File: src/rtl/id_issue_stage.sv
// Decode/issue stage ahead of the registered ALU: decodes RV32I OP/OP-IMM,
// resolves RAW hazards against the two youngest issued instructions and registers operands.
module id_issue_stage #(
  parameter int XLEN     = 32,
  parameter int ALU_OP_W = 6,
  parameter int FWD_EN   = 1
) (
  input  logic                clock,
  input  logic                reset,
  input  logic [31:0]         instr_in,
  input  logic                instr_valid,
  output logic                instr_ready,
  input  logic                flush,
  output logic [4:0]          rs1_addr,
  output logic [4:0]          rs2_addr,
  input  logic [XLEN-1:0]     rs1_data,
  input  logic [XLEN-1:0]     rs2_data,
  input  logic [XLEN-1:0]     alu_result,
  output logic [ALU_OP_W-1:0] alu_op,
  output logic [XLEN-1:0]     alu_in_1,
  output logic [XLEN-1:0]     alu_in_2,
  output logic                ex_valid,
  output logic [4:0]          ex_rd,
  output logic                ex_wb_en,
  output logic                illegal_instr
);

  localparam logic [6:0] OPC_OP    = 7'b0110011;
  localparam logic [6:0] OPC_OPIMM = 7'b0010011;
  localparam logic [6:0] F7_ZERO   = 7'b0000000;
  localparam logic [6:0] F7_ALT    = 7'b0100000;

  logic [6:0]          opcode_s;
  logic [2:0]          funct3_s;
  logic [6:0]          funct7_s;
  logic [4:0]          rs1_s;
  logic [4:0]          rs2_s;
  logic [4:0]          rd_s;
  logic                legal_s;
  logic                is_imm_s;
  logic                is_shift_s;
  logic [ALU_OP_W-1:0] op_s;
  logic [XLEN-1:0]     src1_s;
  logic [XLEN-1:0]     src2_s;
  logic [XLEN-1:0]     opnd2_s;
  logic                hazard_s;
  logic                issue_s;
  logic                illegal_s;

  logic [ALU_OP_W-1:0] alu_op_r;
  logic [XLEN-1:0]     alu_in_1_r;
  logic [XLEN-1:0]     alu_in_2_r;
  logic                ex_valid_r;
  logic [4:0]          ex_rd_r;
  logic                ex_wb_en_r;
  logic                illegal_r;
  logic [4:0]          age2_rd_r;
  logic                age2_wb_r;

  assign opcode_s = instr_in[6:0];
  assign funct3_s = instr_in[14:12];
  assign funct7_s = instr_in[31:25];
  assign rs1_s    = instr_in[19:15];
  assign rs2_s    = instr_in[24:20];
  assign rd_s     = instr_in[11:7];
  assign rs1_addr = rs1_s;
  assign rs2_addr = rs2_s;

  // Age-1 is the instruction now in EX; age-2 is the one whose result is on alu_result.
  function automatic logic src_busy(input logic [4:0] src, input logic [4:0] a1_rd,
                                    input logic a1_wb, input logic [4:0] a2_rd, input logic a2_wb);
    logic busy;
    busy = a1_wb && (a1_rd == src);
    if (FWD_EN == 0) begin
      busy = busy || (a2_wb && (a2_rd == src));
    end else begin
      busy = busy;
    end
    return busy && (src != 5'd0);
  endfunction

  // Instruction decode into ALU op code and legality
  always_comb begin
    legal_s    = 1'b0;
    is_imm_s   = 1'b0;
    is_shift_s = 1'b0;
    op_s       = 6'd0;
    case (opcode_s)
      OPC_OP: begin
        legal_s = (funct7_s == F7_ZERO);
        case (funct3_s)
          3'b000: begin
            legal_s = (funct7_s == F7_ZERO) || (funct7_s == F7_ALT);
            op_s    = (funct7_s == F7_ALT) ? 6'd1 : 6'd0;
          end
          3'b100: op_s = 6'd2;
          3'b110: op_s = 6'd3;
          3'b111: op_s = 6'd4;
          3'b001: op_s = 6'd5;
          3'b101: begin
            legal_s = (funct7_s == F7_ZERO) || (funct7_s == F7_ALT);
            op_s    = (funct7_s == F7_ALT) ? 6'd7 : 6'd6;
          end
          3'b010: op_s = 6'd8;
          3'b011: op_s = 6'd9;
          default: legal_s = 1'b0;
        endcase
      end
      OPC_OPIMM: begin
        legal_s  = 1'b1;
        is_imm_s = 1'b1;
        case (funct3_s)
          3'b000: op_s = 6'd10;
          3'b100: op_s = 6'd11;
          3'b110: op_s = 6'd12;
          3'b111: op_s = 6'd13;
          3'b001: begin
            is_shift_s = 1'b1;
            legal_s    = (funct7_s == F7_ZERO);
            op_s       = 6'd14;
          end
          3'b101: begin
            is_shift_s = 1'b1;
            legal_s    = (funct7_s == F7_ZERO) || (funct7_s == F7_ALT);
            op_s       = (funct7_s == F7_ALT) ? 6'd16 : 6'd15;
          end
          3'b010: op_s = 6'd17;
          3'b011: op_s = 6'd18;
          default: legal_s = 1'b0;
        endcase
      end
      default: legal_s = 1'b0;
    endcase
  end

  // Source operand selection with age-2 bypass
  always_comb begin
    src1_s = rs1_data;
    src2_s = rs2_data;
    if (rs1_s == 5'd0) begin
      src1_s = '0;
    end else if ((FWD_EN != 0) && age2_wb_r && (age2_rd_r == rs1_s)) begin
      src1_s = alu_result;
    end else begin
      src1_s = rs1_data;
    end
    if (rs2_s == 5'd0) begin
      src2_s = '0;
    end else if ((FWD_EN != 0) && age2_wb_r && (age2_rd_r == rs2_s)) begin
      src2_s = alu_result;
    end else begin
      src2_s = rs2_data;
    end
  end

  // Operand 2: shamt, sign-extended immediate or rs2
  always_comb begin
    opnd2_s = src2_s;
    if (is_imm_s && is_shift_s) begin
      opnd2_s = {{(XLEN-5){1'b0}}, instr_in[24:20]};
    end else if (is_imm_s) begin
      opnd2_s = {{(XLEN-12){instr_in[31]}}, instr_in[31:20]};
    end else begin
      opnd2_s = src2_s;
    end
  end

  // Hazard detection and issue handshake; illegal words never stall
  always_comb begin
    hazard_s = instr_valid && legal_s &&
               (src_busy(rs1_s, ex_rd_r, ex_wb_en_r, age2_rd_r, age2_wb_r) ||
                (!is_imm_s && src_busy(rs2_s, ex_rd_r, ex_wb_en_r, age2_rd_r, age2_wb_r)));
    instr_ready = flush || !hazard_s;
    issue_s     = instr_valid && legal_s && !hazard_s && !flush;
    illegal_s   = instr_valid && !legal_s && !flush;
  end

  // EX register and age tracking; reset and flush both return to a clean bubble
  always_ff @(posedge clock) begin
    if (reset || flush) begin
      alu_op_r   <= '0;
      alu_in_1_r <= '0;
      alu_in_2_r <= '0;
      ex_valid_r <= 1'b0;
      ex_rd_r    <= 5'd0;
      ex_wb_en_r <= 1'b0;
      illegal_r  <= 1'b0;
      age2_rd_r  <= 5'd0;
      age2_wb_r  <= 1'b0;
    end else begin
      alu_op_r   <= issue_s ? op_s : '0;
      alu_in_1_r <= issue_s ? src1_s : '0;
      alu_in_2_r <= issue_s ? opnd2_s : '0;
      ex_valid_r <= issue_s;
      ex_rd_r    <= issue_s ? rd_s : 5'd0;
      ex_wb_en_r <= issue_s && (rd_s != 5'd0);
      illegal_r  <= illegal_s;
      age2_rd_r  <= ex_rd_r;
      age2_wb_r  <= ex_wb_en_r;
    end
  end

  assign alu_op        = alu_op_r;
  assign alu_in_1      = alu_in_1_r;
  assign alu_in_2      = alu_in_2_r;
  assign ex_valid      = ex_valid_r;
  assign ex_rd         = ex_rd_r;
  assign ex_wb_en      = ex_wb_en_r;
  assign illegal_instr = illegal_r;

endmodule
File: config.mk
export PLATFORM = ihp-sg13g2
export DESIGN_NAME = id_issue_stage
export DESIGN_NICKNAME = d
export VERILOG_FILES = /design/src/rtl/id_issue_stage.sv
export SDC_FILE = /design/constraint.sdc
export NUM_CORES = 1
export LEC_CHECK = 0
export BUFFER_PORTS_ARGS = -buffer_cell sg13g2_buf_1
export CORE_ASPECT_RATIO = 0.8
export CORE_MARGIN = 20
export CORE_UTILIZATION = 43
export DETAILED_ROUTE_END_ITERATION = 8
export GPL_ROUTABILITY_DRIVEN = 0
export GPL_TIMING_DRIVEN = 1
export MAX_ROUTING_LAYER = Metal4
export PLACE_DENSITY = 0.78
export SYNTH_ARGS = -nofsm -noshare
export SYNTH_HDL_FRONTEND = slang
export SYNTH_SLANG_ARGS = --single-unit
File: constraint.sdc
create_clock -name clock -period 1.25 [get_ports clock]
set_input_delay 0.0625 -clock clock [delete_from_list [all_inputs] [get_ports clock]]
set_output_delay 0.0625 -clock clock [all_outputs]
set_load 0.02 [all_outputs]
File: ihp-sg13g2_excerpts/config.mk
# Excerpt of ihp-sg13g2/config.mk
# A value set with ?= is a default, which the design's own settings replace.
export DONT_USE_CELLS += \
sg13g2_lgcp_1 \
sg13g2_sighold \
sg13g2_slgcp_1 \
sg13g2_dfrbp_2
export CORE_MARGIN ?= 17.5
export PLACE_DENSITY ?= 0.65
export MIN_ROUTING_LAYER    ?= Metal2
export MAX_ROUTING_LAYER    ?= Metal5
File: ihp-sg13g2_excerpts/tech.lef
# Excerpt of ihp-sg13g2/lef/sg13g2_tech.lef
LAYER Metal2
  TYPE ROUTING ;
  DIRECTION VERTICAL ;
  PITCH 0.48 ;
  WIDTH 0.20 ;
END Metal2
LAYER Metal3
  TYPE ROUTING ;
  DIRECTION HORIZONTAL ;
  PITCH 0.42 ;
  WIDTH 0.20 ;
END Metal3
LAYER Metal4
  TYPE ROUTING ;
  DIRECTION VERTICAL ;
  PITCH 0.48 ;
  WIDTH 0.20 ;
END Metal4
LAYER Metal5
  TYPE ROUTING ;
  DIRECTION HORIZONTAL ;
  PITCH 0.42 ;
  WIDTH 0.20 ;
END Metal5
# Excerpt of ihp-sg13g2/lef/sg13g2_stdcell.lef
SITE CoreSite
  CLASS CORE ;
  SIZE 0.48 BY 3.78 ;
END CoreSite
File: ihp-sg13g2_excerpts/setRC.tcl
# Excerpt of ihp-sg13g2/setRC.tcl
# Resistance in kohm and capacitance in pF, per um of wire. Final timing uses extracted values instead.
set_layer_rc -layer Metal2 -resistance 2.53519E-03 -capacitance 1.69121E-04
set_layer_rc -layer Metal3 -resistance 1.54329E-03 -capacitance 1.82832E-04
set_layer_rc -layer Metal4 -resistance 6.31424E-04 -capacitance 1.66454E-04
set_layer_rc -layer Metal5 -resistance 6.84051E-04 -capacitance 8.57431E-05
set_wire_rc -signal -resistance 2.07259E-03 -capacitance 1.73072E-04
set_wire_rc -clock -resistance 2.48603E-03 -capacitance 1.44812E-04
File: ihp-sg13g2_excerpts/cells.lib
/* An excerpt, not the whole library; the values are those that the flow read. Cells: for some kinds
   of gate, the type with the most instances after synthesis of run 1. It also covers part of the
   worst setup path after synthesis of run 1. Some of that path's arcs have their delay table, in
   full. Of an arc's conditions, only those that set its delay on the path are kept. Further tables
   are examples, with their first few index points only. Everything else is left out. */
/* ihp-sg13g2/lib/sg13g2_stdcell_typ_1p20V_25C.lib */
library (sg13g2_stdcell_typ_1p20V_25C) {
  delay_model : table_lookup;
  capacitive_load_unit (1,pf);
  leakage_power_unit : "1pW";
  time_unit : "1ns";
  voltage_unit : "1V";
  nom_temperature : 25;
  nom_voltage : 1.2;
  operating_conditions (sg13g2_stdcell_typ_1p20V_25C) {
    process : 1;
    temperature : 25;
    voltage : 1.2;
  }
  lu_table_template (TIMING_DELAY_7x7ds1) {
    variable_1 : input_net_transition;
    variable_2 : total_output_net_capacitance;
  }
  power_lut_template (passive_POWER_7x1ds1) {
    variable_1 : input_transition_time;
  }
  cell (sg13g2_a21oi_1) {
    area : 9.072;
    cell_leakage_power : 114.477;
    pin (Y) {
      direction : "output";
      function : "!((A1*A2)+B1)";
    }
    pin (A1) {
      direction : "input";
      capacitance : 0.00301392;
    }
    pin (A2) {
      direction : "input";
      capacitance : 0.00304949;
    }
    pin (B1) {
      direction : "input";
      capacitance : 0.00287829;
    }
  }
  cell (sg13g2_and3_1) {
    area : 12.7008;
    pin (X) {
      direction : "output";
      function : "(A*B*C)";
      timing () {
        related_pin : "B";
        timing_sense : positive_unate;
        timing_type : combinational;
        cell_rise (TIMING_DELAY_7x7ds1) {
          index_1 ("0.0186, 0.0966, 0.174, 0.3294, 0.6408, 1.263, 2.5074");
          index_2 ("0.001, 0.0234, 0.039, 0.0648, 0.108, 0.18, 0.3");
          values ( \
            "0.0991048, 0.174572, 0.218677, 0.290269, 0.409874, 0.608918, 0.940411", \
            "0.129781, 0.205969, 0.250111, 0.321909, 0.441341, 0.640349, 0.971786", \
            "0.152556, 0.230409, 0.27465, 0.346648, 0.466386, 0.665333, 0.997062", \
            "0.186527, 0.267492, 0.311633, 0.383739, 0.503387, 0.701837, 1.03332", \
            "0.234867, 0.322889, 0.367178, 0.438386, 0.558913, 0.758174, 1.09012", \
            "0.300565, 0.402416, 0.448567, 0.520572, 0.640538, 0.838875, 1.17102", \
            "0.391261, 0.51569, 0.567002, 0.641074, 0.761564, 0.960369, 1.2917" \
          );
        }
      }
    }
    pin (A) {
      direction : "input";
      capacitance : 0.00253572;
    }
    pin (B) {
      direction : "input";
      capacitance : 0.00251441;
    }
    pin (C) {
      direction : "input";
      capacitance : 0.00252248;
    }
  }
  cell (sg13g2_dfrbpq_1) {
    area : 48.9888;
    cell_leakage_power : 510.516;
    pin (Q) {
      direction : "output";
      function : "IQ";
    }
    pin (CLK) {
      direction : "input";
      capacitance : 0.00276968;
      internal_power () {
        rise_power (passive_POWER_7x1ds1) {
          index_1 ("0.0186, 0.0966, 0.174");
          values ( \
            "0.0110468, 0.0106605, 0.0106869" \
          );
        }
      }
    }
    pin (D) {
      direction : "input";
      capacitance : 0.00141962;
    }
    pin (RESET_B) {
      direction : "input";
      capacitance : 0.00508666;
    }
    ff (IQ,IQN) {
      clear : "RESET_B'";
      clocked_on : "CLK";
      next_state : "D";
    }
  }
  cell (sg13g2_nor2_1) {
    area : 7.2576;
    cell_leakage_power : 82.9235;
    pin (Y) {
      direction : "output";
      function : "!(A+B)";
    }
    pin (A) {
      direction : "input";
      capacitance : 0.00304068;
    }
    pin (B) {
      direction : "input";
      capacitance : 0.00291906;
    }
  }
  cell (sg13g2_xor2_1) {
    area : 14.5152;
    pin (X) {
      direction : "output";
      function : "(A^B)";
      timing () {
        related_pin : "A";
        timing_sense : positive_unate;
        timing_type : combinational;
        when : "!B";
        cell_fall (TIMING_DELAY_7x7ds1) {
          index_1 ("0.0186, 0.0966, 0.174, 0.3294, 0.6408, 1.263, 2.5074");
          index_2 ("0.001, 0.0234, 0.039, 0.0648, 0.108, 0.18, 0.3");
          values ( \
            "0.0876569, 0.14919, 0.184604, 0.242274, 0.338195, 0.498148, 0.764441", \
            "0.116582, 0.179129, 0.214719, 0.272396, 0.368409, 0.528318, 0.794548", \
            "0.136023, 0.200303, 0.236138, 0.293985, 0.390034, 0.549977, 0.81617", \
            "0.163493, 0.231387, 0.267732, 0.325972, 0.422253, 0.582286, 0.848592", \
            "0.200369, 0.275194, 0.312101, 0.370525, 0.467085, 0.627113, 0.893646", \
            "0.24492, 0.331652, 0.371307, 0.431074, 0.527331, 0.686868, 0.953072", \
            "0.297372, 0.403567, 0.447461, 0.510673, 0.610219, 0.771022, 1.03849" \
          );
        }
      }
    }
    pin (A) {
      direction : "input";
      capacitance : 0.00574527;
    }
    pin (B) {
      direction : "input";
      capacitance : 0.00513561;
    }
  }
}
# The excerpt's cells in the synthesized netlist of run 1
synth_cell_usage:
  columns: ["lib_cell", "n", "area_um2"]
  rows:
  - ["dfrbpq_1", 83, 4066.1]
  - ["nor2_1", 73, 529.8]
  - ["a21oi_1", 58, 526.2]
  - ["xor2_1", 17, 246.8]
  - ["and3_1", 3, 38.1]
  - ["types not in the excerpt (26)", 181, 2009.9]
  - ["total", 415, 7416.9]

# Cell delays on the worst setup path before layout of run 1
# No wires, ideal clock.
synth_path_start:
  kind: "flip-flop to flip-flop"
  launch_clock_arrival_ns: 0.0000
synth_arcs:
  columns: ["lib_cell", "arc", "edges", "input_transition_ns", "fanout", "load_pF", "cell_delay_ns"]
  rows:
  - ["dfrbpq_1", "CLK -> Q", "rise -> fall", 0.0000, 2, 0.0114, 0.1706]
  - ["xor2_1", "A -> X", "fall -> fall", 0.0442, 1, 0.0030, 0.1027]
  - ["nor4_1", "A -> Y", "fall -> rise", 0.0429, 1, 0.0026, 0.1423]
  - ["and3_1", "B -> X", "rise -> rise", 0.1080, 1, 0.0027, 0.1388]
  - ["buf_2", "A -> X", "rise -> rise", 0.0322, 5, 0.0182, 0.0890]
  - ["buf_2", "A -> X", "rise -> rise", 0.0488, 10, 0.0510, 0.1470]
  - ["mux2_1", "S -> X", "rise -> fall", 0.1127, 1, 0.0030, 0.1823]
  - ["a21oi_1", "A2 -> Y", "fall -> rise", 0.0348, 1, 0.0030, 0.0726]
  - ["nor2_1", "B -> Y", "rise -> fall", 0.0642, 1, 0.0014, 0.0356]
synth_path_end:
  arrival_ns: 1.0810
  required_ns: 1.1316
  path_slack_ns: 0.0507

==> reports/metrics.cfg, run 1 <==
[routing]
drt-pass1-iter-count = 4
viasPerCell = 5.42
postRouteWirelength_microns = 26800
vias = 4691
drtIter0Drc = 378
drc_errors = 0
ant_nets = 0
routedWlPerCell_microns = 30.9

[power]
powerDensity_nw_per_um2 = 537
p_leak_nw = 360
ir_drop_uv = 13900

[layout]
final.fill_count = 591
stdcell_count = 865
area_growth_pct = 75.5
diodes = 0
drive_above_1_share_pct = 19.7
nNetsFinal = 986

[placement]
dp_hpwl_microns = 18000
dp_slack_ns = -0.153
portBuffers = 219
dp_cells = 753

[clock_network]
cts_root_buffer = buf_8
cts_tree = done
cts_buffer_depth = 2
path_clk_slew_ns = 0.03
clk_latency_ns = 0.30
cts_sinks = 83
cts_buffers = 17
htree_levels = 4

[global_routing]
grtUsageTotal_pct = 15.5
antenna_found_initial = 0
grt_pass1_vias = 4578
grt_max_degree = 17
grt_overflow = 0
grt_first_pass_wirelength_microns = 35600

[logic_synthesis]
syn_avg_cell_area_sq_um = 17.9
synth_cell_type_count = 31
yosysWarningCount = 1
synth-seq-area-share_pct = 54.8
synthCells = 415
synth-seq-cells = 83
synth_area_sq_um = 7420

[worst_setup_path]
crit_type = reg2reg
r2r-start = age2_rd_r[3]
required_ns = 1.43
worst_setup_path_start_kind = flip-flop
path_max_fanout = 8
arrival_ns = 1.49
critPathLaunch = age2_rd_r[3]
end_kind = flip-flop

[timing]
worst_pin_slew_ns = 0.292
finalHoldViolCount = 0
min_period_ns = 1.32
fmax_mhz = 759
drv_slew = 0
setup_viol = 48
rsz0062_at_grt = true
drv_fanout = 1
fin_ws_ns = -0.0669
fin_skew_ns = 0.00933
fin_crit_sh_pct = 105
relSlewSlack_pct = 88.4
whs_ns = 0.0134

[floorplan]
dieArea_sq_um = 29400
start_util_pct = 44.7
core_sq_um = 16600
row_count = 30
tap_cells = 0
fp.dieH_microns = 157
fp.dieW_microns = 187
ios = 221

[status]
status = finished with violations
violations = max-fanout violations, negative setup slack

[run]
drv_cap = 0

[worst_hold_path]
holdCritPathClass = in2reg
hold_start = reset

-- kinds of logic after synthesis --
| kind of cell | share of synthesized area [%] |
|---|---|
| AND/OR/NAND/NOR | 17.9 |
| flip-flops | 54.8 |
| AO/OA/AOI/OAI | 9.85 |
| buffers and inverters | 4.84 |
| multiplexers | 8.07 |
| XOR/XNOR | 4.31 |
| other | 0.196 |
-- power breakdown --
group / switching [W] / internal (W)
Combinational: 0.000261 / 0.000278
Sequential: 0.000000389 / 0.00360
Clock: 0.000908 / 0.00194
Total: 0.00117 / 0.00582
-- path summary, 6_finish.rpt --
check	slack [ns]	cells after the start	to
hold reg to reg	0.32	1	age2_wb_r
setup / recovery	-0.07	8	alu_in_2[10]
hold / removal	0.01	3	illegal_instr
setup reg to reg	-0.07	8	alu_in_2[10]
-- cell usage in the layout, fill, tap and decap left out, types with 2 or more instances in the layout --
cell type / count
a21oi_1: 25
a21oi_2: 35
a221oi_1: 2
a22oi_1: 11
and2_1: 13
and3_2: 2
and4_1: 2
buf_1: 266
buf_16: 23
buf_2: 10
buf_4: 2
buf_8: 30
dfrbpq_1: 77
dfrbpq_2: 6
dlygate4sd3_1: 62
inv_1: 20
mux2_1: 33
nand2_1: 2
nand3_1: 4
nand4_1: 2
nor2_1: 19
nor2_2: 55
nor2b_1: 36
nor3_1: 2
nor4_1: 6
nor4_2: 5
o21ai_1: 3
tiehi: 83
xnor2_1: 5
xor2_1: 17
-- routing by layer --
layer   share of wire, %  track usage (%)  wire length (microns)
Metal2                54             29.3                  14500
Metal5                 0                -                      0
Metal3                41             16.4                  10900
Metal4               5.2            0.512                   1380
-- synth_stat cells --
library cell | number | area, sq um
a21oi_1 | 58 | 526
tiehi | 1 | 7.26
nand4_1 | 2 | 21.8
xnor2_1 | 5 | 72.6
inv_1 | 7 | 38.1
nand2b_1 | 1 | 9.07
buf_2 | 9 | 81.6
buf_1 | 25 | 181
and2_1 | 13 | 118
nor2b_1 | 36 | 327
and3_1 | 3 | 38.1
a22oi_1 | 11 | 119
or4_1 | 1 | 14.5
nor3_2 | 1 | 16.3
nand2_1 | 2 | 14.5
tielo | 1 | 7.26
nand3_1 | 4 | 36.3
nor2b_2 | 1 | 12.7
dfrbpq_1 | 83 | 4070
nor4_1 | 11 | 120
xor2_1 | 17 | 247
nor2_2 | 1 | 10.9
nor3_1 | 2 | 18.1
nor2_1 | 73 | 530
a21oi_2 | 2 | 29.0
buf_4 | 4 | 58.1
o21ai_1 | 3 | 27.2
nand3b_1 | 1 | 12.7
mux2_1 | 33 | 599
a221oi_1 | 2 | 29.0
and4_1 | 2 | 29.0
-- sequential cells by signal, indices dropped and copies added, names as in the netlist --
name	count
alu_in_1	32
ex_rd	5
illegal_instr	1
age2_wb_r	1
ex_wb_en	1
alu_op	5
alu_in_2	32
ex_valid	1
age2_rd_r	5
-- per-stage QoR --
| stage | instance area [sq um] | power, W | utilization (%) | setup TNS (ns) |
|---|---|---|---|---|
| detailed placement | 10100 | 0.00397 | 60.7 | -5.40 |
| floorplan | 8010 | 0.00381 | - | 0 |
| global placement | 10100 | 0.00396 | 60.7 | -3.90 |
| finish | 13000 | 0.00699 | 78.4 | -1.54 |
| global route | 13000 | 0.00716 | 78.4 | -5.96 |
| CTS | 12200 | 0.00693 | 73.4 | -0.285 |
-- cell type report --
class / count / area, sq um / area share, %
multi-input combinational: 285 / 3410 / 26.2
clock inverter: 13 / 70.8 / 0.544
tie: 84 / 610 / 4.68
clock buffer: 17 / 749 / 5.76
sequential: 83 / 4080 / 31.3
timing repair buffer: 376 / 4060 / 31.2
inverter: 7 / 38.1 / 0.293
-- worst max-delay path, stage by stage, from the launching register on --
cell      delay [ns]
dfrbpq_2        0.19
xor2_1          0.12
nor4_2          0.16
and3_2          0.22
buf_8           0.11
buf_1           0.08
mux2_1          0.16
a22oi_1         0.10
nor2_2          0.05
-- repair_timing --
item,4_1_cts,5_1_grt
pin swaps,9,44
hold endpoints to repair,38,2
hold buffers,60,2
endpoints found under the setup margin,62,67
gates resized for setup,41,118
gates cloned,0,0
setup buffers,10,11
No activity file was read; power rests on OpenSTA's default activity.
==> run 2: changes to the inputs <==
==> config.mk (replaced) <==
export PLATFORM = ihp-sg13g2
export DESIGN_NAME = id_issue_stage
export DESIGN_NICKNAME = d
export VERILOG_FILES = /design/src/rtl/id_issue_stage.sv
export SDC_FILE = /design/constraint.sdc
export NUM_CORES = 1
export LEC_CHECK = 0
export ABC_AREA = 1
export BUFFER_PORTS_ARGS = -buffer_cell sg13g2_buf_1
export CORE_ASPECT_RATIO = 0.8
export CORE_UTILIZATION = 45
export DETAILED_ROUTE_END_ITERATION = 8
export GPL_ROUTABILITY_DRIVEN = 0
export GPL_TIMING_DRIVEN = 1
export MAX_ROUTING_LAYER = Metal4
export PLACE_DENSITY = 0.76
export SYNTH_ARGS = -nofsm -noshare
export SYNTH_HDL_FRONTEND = slang
export SYNTH_SLANG_ARGS = --single-unit
==> constraint.sdc (replaced) <==
create_clock -name clock -period 1.4 [get_ports clock]
set_input_delay 0.07 -clock clock [delete_from_list [all_inputs] [get_ports clock]]
set_output_delay 0.07 -clock clock [all_outputs]
set_load 0.02 [all_outputs]
==> run 2 against run 1 <==
Effect of this change:
- the run ends with max-fanout violations unresolved
- sequential share of layout area increased by 4.0 points
- worst hold slack improved by 0.014 ns
- core utilization decreased by 13 points
- power decreased by 12%
- critical endpoint is now alu_in_2[20]
==> reports/metrics.cfg, run 2 <==
[floorplan]
dieArea_sq_um = 28900
fp.dieW_microns = 186
core_sq_um = 17600
start_util_pct = 46.4
tap_cells = 0
row_count = 31
fp.dieH_microns = 155
ios = 221

[routing]
highest_layer = Metal4
routedWlPerCell_microns = 25.5
drt-pass1-iter-count = 4
drtIter0Drc = 213
wl_metal3_microns = 10100
wl_metal2_microns = 10800
postRouteWirelength_microns = 21500
ant_nets = 0
viasPerCell = 5.00
drc_errors = 0
dr_wl_metal4_microns = 546
vias = 4213

[power]
clkPwrFrac_pct = 41.3
swShare_pct = 16.0
powerDensity_nw_per_um2 = 533
p_leak_nw = 457
comb_power_share_pct = 6.4
p_sw_w = 0.000980
ir_drop_uv = 8400
p_int_w = 0.00516
pwr-share-seq_pct = 52.4

[timing]
min_period_ns = 1.34
finalHoldViolCount = 0
fmax_mhz = 744
drv_fanout = 1
relSlewSlack_pct = 90.8
worst_pin_slew_ns = 0.230
drv_slew = 0
fin_crit_sh_pct = 96.0
fin_skew_ns = 0.00532
setup_viol = 0

[worst_setup_path]
reg2reg_slack_ns = 0.10
r2r_cells = 8
required_ns = 1.58
path_max_fanout = 6
end_kind = flip-flop
crit_type = in2reg
arrival_ns = 1.52
worst_setup_path_start_kind = input port

[clock_network]
clk_latency_ns = 0.30
cts_buffers = 17
htree_levels = 4
path_clk_slew_ns = 0.03
cts_tree = done
cts_root_buffer = buf_8
cts_buffer_depth = 2
cts_sinks = 83

[layout]
area_growth_pct = 41.1
mostFrequentLayoutCells = buf_1 (247), dfrbpq_1 (83), tiehi (83)
layout_commonest_cell = buf_1
diodes = 0
final.fill_count = 891
nNetsFinal = 964
utilization_pct = 65.4
drive_above_1_share_pct = 14.2
final_area_sq_um = 11500

[global_routing]
antenna_found_initial = 0
grtUsageTotal_pct = 13.7
grt_pass1_vias = 4472
grt_overflow = 0
grt_first_pass_wirelength_microns = 31500
grt_max_degree = 17

[logic_synthesis]
yosysWarningCount = 1
synth-seq-area-share_pct = 49.8
synth_flop_cell = dfrbpq_1
synth.most_common_cell = dfrbpq_1
synth-seq-cells = 83
synth_common_cells = dfrbpq_1 (83), o21ai_1 (62), nor2b_2 (52), a21oi_1 (40), nand2_1 (36)
yosys-top-cells-area = dfrbpq_1 (50%), nor2b_2 (8.1%), o21ai_1 (6.9%)
syn_avg_cell_area_sq_um = 16.8
synthCells = 486
synth_area_sq_um = 8160
yosysTopAreaCell = dfrbpq_1
netlist.area_leader.share_pct = 49.8
synth_cell_type_count = 27

[placement]
placed_area_sq_um = 10400
portBuffers = 219
dp_hpwl_microns = 17800

[worst_hold_path]
whs_path_depth = 4
holdCritPathClass = in2reg

[status]
status = finished with violations
violations = max-fanout violations

[run]
drv_cap = 0

==> run 2: cell count changes in the layout (fill, tap and decap cells not counted), sizes merged, moves of 11 or more <==
cell,delta
a21oi,-18
and2,-13
buf,-37
dlygate4sd3,-50
inv,+15
nand2,+43
nand3,+18
nor2,-46
nor2b,+35
nor4,-11
o21ai,+59
==> run 2: cell families (layout without fill, tap and decap cells) <==
family          Yosys count  after routing  share of synthesized area [%]
compound gates          108            108                           12.2
simple gates            187            187                           22.2
other cells               2             84                          0.178
xor+xnor                 14             14                           2.49
mux                      26             26                           5.78
flops                    83             83                           49.8
buf+inv                  66            341                           7.31
==> run 2: area by class of cell <==
cell class              instances  area (sq um)  share of cell area (%)
tie cells                      84           610                    5.29
repair buffers                289          2400                    20.8
multi-input cells             335          3500                    30.4
flip-flops and latches         83          4070                    35.3
clock inverters                13          70.8                   0.614
clock buffers                  17           749                    6.51
inverters                      22           125                    1.09
==> run 2: stage by stage <==
step	setup TNS, ns	hold WS [ns]	worst slack, ns	instances	total power (W)
2_1_floorplan	0	0.160	0.294	568	0.00346
3_3_place_gp	0	0.238	0.0992	799	0.00359
3_5_place_dp	0	0.236	0.0219	799	0.00360
4_1_cts	0	0.00335	0.0283	841	0.00616
5_1_grt	-0.0329	0.00676	-0.0119	843	0.00631
6_report	0	0.0269	0.0559	843	0.00614
==> run 2: critical path, cell delays in order <==
cell and delay (ns):
dlygate4sd3_1 0.37, buf_1 0.10, buf_2 0.10, nand2_1 0.04, nand2_1 0.05, nor2_1 0.06
nor2b_2 0.13, nand2_2 0.06, nand2_2 0.04, a21oi_2 0.08, nand3_1 0.06, buf_4 0.10
buf_8 0.08, buf_1 0.13, nor2b_2 0.05
==> run 2: power groups by stage <==
stage | logic (W) | clock network [W] | registers [W]
floorplan | 0.000218 | 0 | 0.00324
global placement | 0.000347 | 0 | 0.00324
detailed placement | 0.000357 | 0 | 0.00324
CTS | 0.000380 | 0.00257 | 0.00321
global route | 0.000426 | 0.00267 | 0.00321
finish | 0.000390 | 0.00253 | 0.00321
==> run 2: final timing paths <==
kind / to / from
worst min register to register: age2_rd_r[2] / ex_rd[2]
worst min-delay path: alu_in_1[4] / rs1_data[4]
worst max-delay path: alu_in_2[20] / instr_in[24]
worst max register to register: alu_in_1[1] / age2_rd_r[4]
==> run 2: metal layers <==
layer,track usage [%],up-vias
Metal1,-,2278
Metal2,23.8,1825
Metal3,16.4,110
Metal4,0,0
Metal5,-,-
==> run 2: what timing repair did <==
item / in CTS / in global routing
endpoints found under the setup margin: 0 / 48
resized for setup: 0 / 14
endpoints found under the hold margin: 13 / 0
setup buffers: 0 / 3
hold buffers: 12 / 0
==> run 3: changes to the inputs <==
--- a/config.mk
+++ b/config.mk
@@ -6,14 +6,13 @@
 export NUM_CORES = 1
 export LEC_CHECK = 0
 export ABC_AREA = 1
-export BUFFER_PORTS_ARGS = -buffer_cell sg13g2_buf_1
 export CORE_ASPECT_RATIO = 0.8
 export CORE_UTILIZATION = 45
 export DETAILED_ROUTE_END_ITERATION = 8
+export DONT_BUFFER_PORTS = 1
 export GPL_ROUTABILITY_DRIVEN = 0
 export GPL_TIMING_DRIVEN = 1
 export MAX_ROUTING_LAYER = Metal4
-export PLACE_DENSITY = 0.76
 export SYNTH_ARGS = -nofsm -noshare
 export SYNTH_HDL_FRONTEND = slang
 export SYNTH_SLANG_ARGS = --single-unit
==> run 3 against run 2 <==
Effect of this change:
- the flow still finishes with violations (max-fanout violations)
- final cell count shrank 12%
- maximum frequency up 1.9%
- die area unchanged
- highest routed layer unchanged
- combinational power grew 16%
- first-iteration DRC count is 42% higher
- worst setup slack gained 0.025 ns
- power rose by 1.5%
==> reports/metrics.cfg, run 3 (same netlist as run 2, synthesis figures left out) <==
[status]
status = finished with violations
violations = max-fanout violations

[layout]
mostFrequentLayoutCells = dlygate4sd3_1 (116), tiehi (83), dfrbpq_1 (80)
area_growth_pct = 43.8
final.fill_count = 826
layout_commonest_cell = dlygate4sd3_1
diodes = 0
drive_above_1_share_pct = 16.0
nNetsFinal = 863
stdcell_count = 742

[worst_setup_path]
end_kind = flip-flop
arrival_ns = 1.50
r2r-start = age2_rd_r[2]
reg2reg_slack_ns = 0.08
timing.rr.end = alu_in_1[5]
worst_setup_path_start_kind = flip-flop
path_max_fanout = 3
r2r_cells = 6
required_ns = 1.58
crit_type = reg2reg

[routing]
drt-pass1-iter-count = 4
postRouteWirelength_microns = 23200
routedWlPerCell_microns = 31.3
wl_metal2_microns = 12300
drc_errors = 0
vias = 4099
wl_metal3_microns = 10300
viasPerCell = 5.52
ant_nets = 0
dr_wl_metal4_microns = 640
drtIter0Drc = 302

[floorplan]
fp.dieH_microns = 155
fp.dieW_microns = 186
core_sq_um = 17600
dieArea_sq_um = 28900
ios = 221
row_count = 31
tap_cells = 0
start_util_pct = 46.4

[timing]
fin_ws_ns = 0.0808
drv_fanout = 1
rsz0062_at_grt = true
fmax_mhz = 758
setup_viol = 0
fin_crit_sh_pct = 94.2
relSlewSlack_pct = 89.2
finalHoldViolCount = 0
drv_slew = 0
fin_skew_ns = 0.00678
worst_pin_slew_ns = 0.270
min_period_ns = 1.32

[global_routing]
grt_first_pass_wirelength_microns = 33800
antenna_found_initial = 0
grt_overflow = 0
grt_max_degree = 17
grt_pass1_vias = 4272
grtUsageTotal_pct = 14.9

[clock_network]
clk_latency_ns = 0.30
cts_sinks = 83
cts_root_buffer = buf_8
cts_buffers = 17
path_clk_slew_ns = 0.03
htree_levels = 4
cts_buffer_depth = 2
cts_tree = done

[worst_hold_path]
hold_start = rs2_data[31]
holdCritPathClass = in2reg
whs_path_depth = 3
worstHoldEndpoint = alu_in_2[31]

[placement]
dp_hpwl_microns = 16500
dp_slack_ns = -0.0827
portBuffers = 0
dp_cells = 593

[power]
ir_drop_uv = 13900
p_leak_nw = 472
powerDensity_nw_per_um2 = 531

[run]
drv_cap = 0

## run 3: cell count changes in the layout (fill, tap and decap cells not counted), sizes merged
cell	before	now
buf	294	89
dlygate4sd3	12	116
## run 3: cell type report
type | count | area (sq um) | area share, %
clock buffers | 17 | 749 | 6.39
clock inverters | 13 | 70.8 | 0.603
inverters | 22 | 125 | 1.07
multi-input cells | 335 | 3500 | 29.8
flip-flops and latches | 83 | 4070 | 34.7
tie cells | 84 | 610 | 5.19
repair buffers | 188 | 2610 | 22.2
## run 3: how the worst max path moves through the flow
stage            startpoint           end  slack, ns  depth (start not counted)
3_5_place_dp       ex_rd[4]  alu_in_2[15]      -0.08                         11
4_1_cts        age2_rd_r[2]  alu_in_2[28]       0.03                          7
2_1_floorplan      ex_rd[3]  alu_in_2[12]       0.29                         12
5_1_grt        age2_rd_r[3]  alu_in_2[28]      -0.02                          7
3_3_place_gp   age2_rd_r[2]  alu_in_2[15]       0.03                          7
6_report       age2_rd_r[2]   alu_in_1[5]       0.08                          6
## run 3: worst max-delay path, stage by stage (launching register included)
cell	delay, ns
dfrbpq_1	0.19
xor2_1	0.11
nor3_2	0.10
nand3_1	0.15
mux2_1	0.18
dlygate4sd3_1	0.38
nor2b_2	0.10
## run 3: metal layers
metal | vias up | part of all wire [%] | GRT usage, %
Metal1 | 2072 | - | -
Metal2 | 1914 | 53 | 27.0
Metal3 | 113 | 44 | 17.1
Metal4 | 0 | 2.8 | 0.0933
Metal5 | - | 0 | -
## run 3: stage by stage
| step | util (%) | cell area [sq um] | TNS [ns] | total power (W) | hold slack, ns |
|---|---|---|---|---|---|
| floorplan | - | 8760 | 0 | 0.00346 | 0.160 |
| global placement | 50.6 | 8900 | 0 | 0.00346 | 0.140 |
| detailed placement | 50.6 | 8900 | -1.67 | 0.00347 | 0.140 |
| CTS | 66.2 | 11700 | 0 | 0.00624 | 0.00277 |
| global route | 66.7 | 11700 | -0.0250 | 0.00641 | 0.00809 |
| finish | 66.7 | 11700 | 0 | 0.00623 | 0.0101 |
## run 3: repair_timing
action / CTS / global route
cloned: 0 / 0
hold buffers: 116 / 0
endpoints found under the hold margin: 76 / 0
setup endpoints to repair: 26 / 47
resized for setup: 1 / 18
pin swaps: 0 / 5
setup buffers: 2 / 2
## run 3: power by group
| group | internal, W | switching [W] |
|---|---|---|
| clock | 0.00174 | 0.000827 |
| sequential | 0.00321 | 0.00000161 |
| combinational | 0.000304 | 0.000147 |
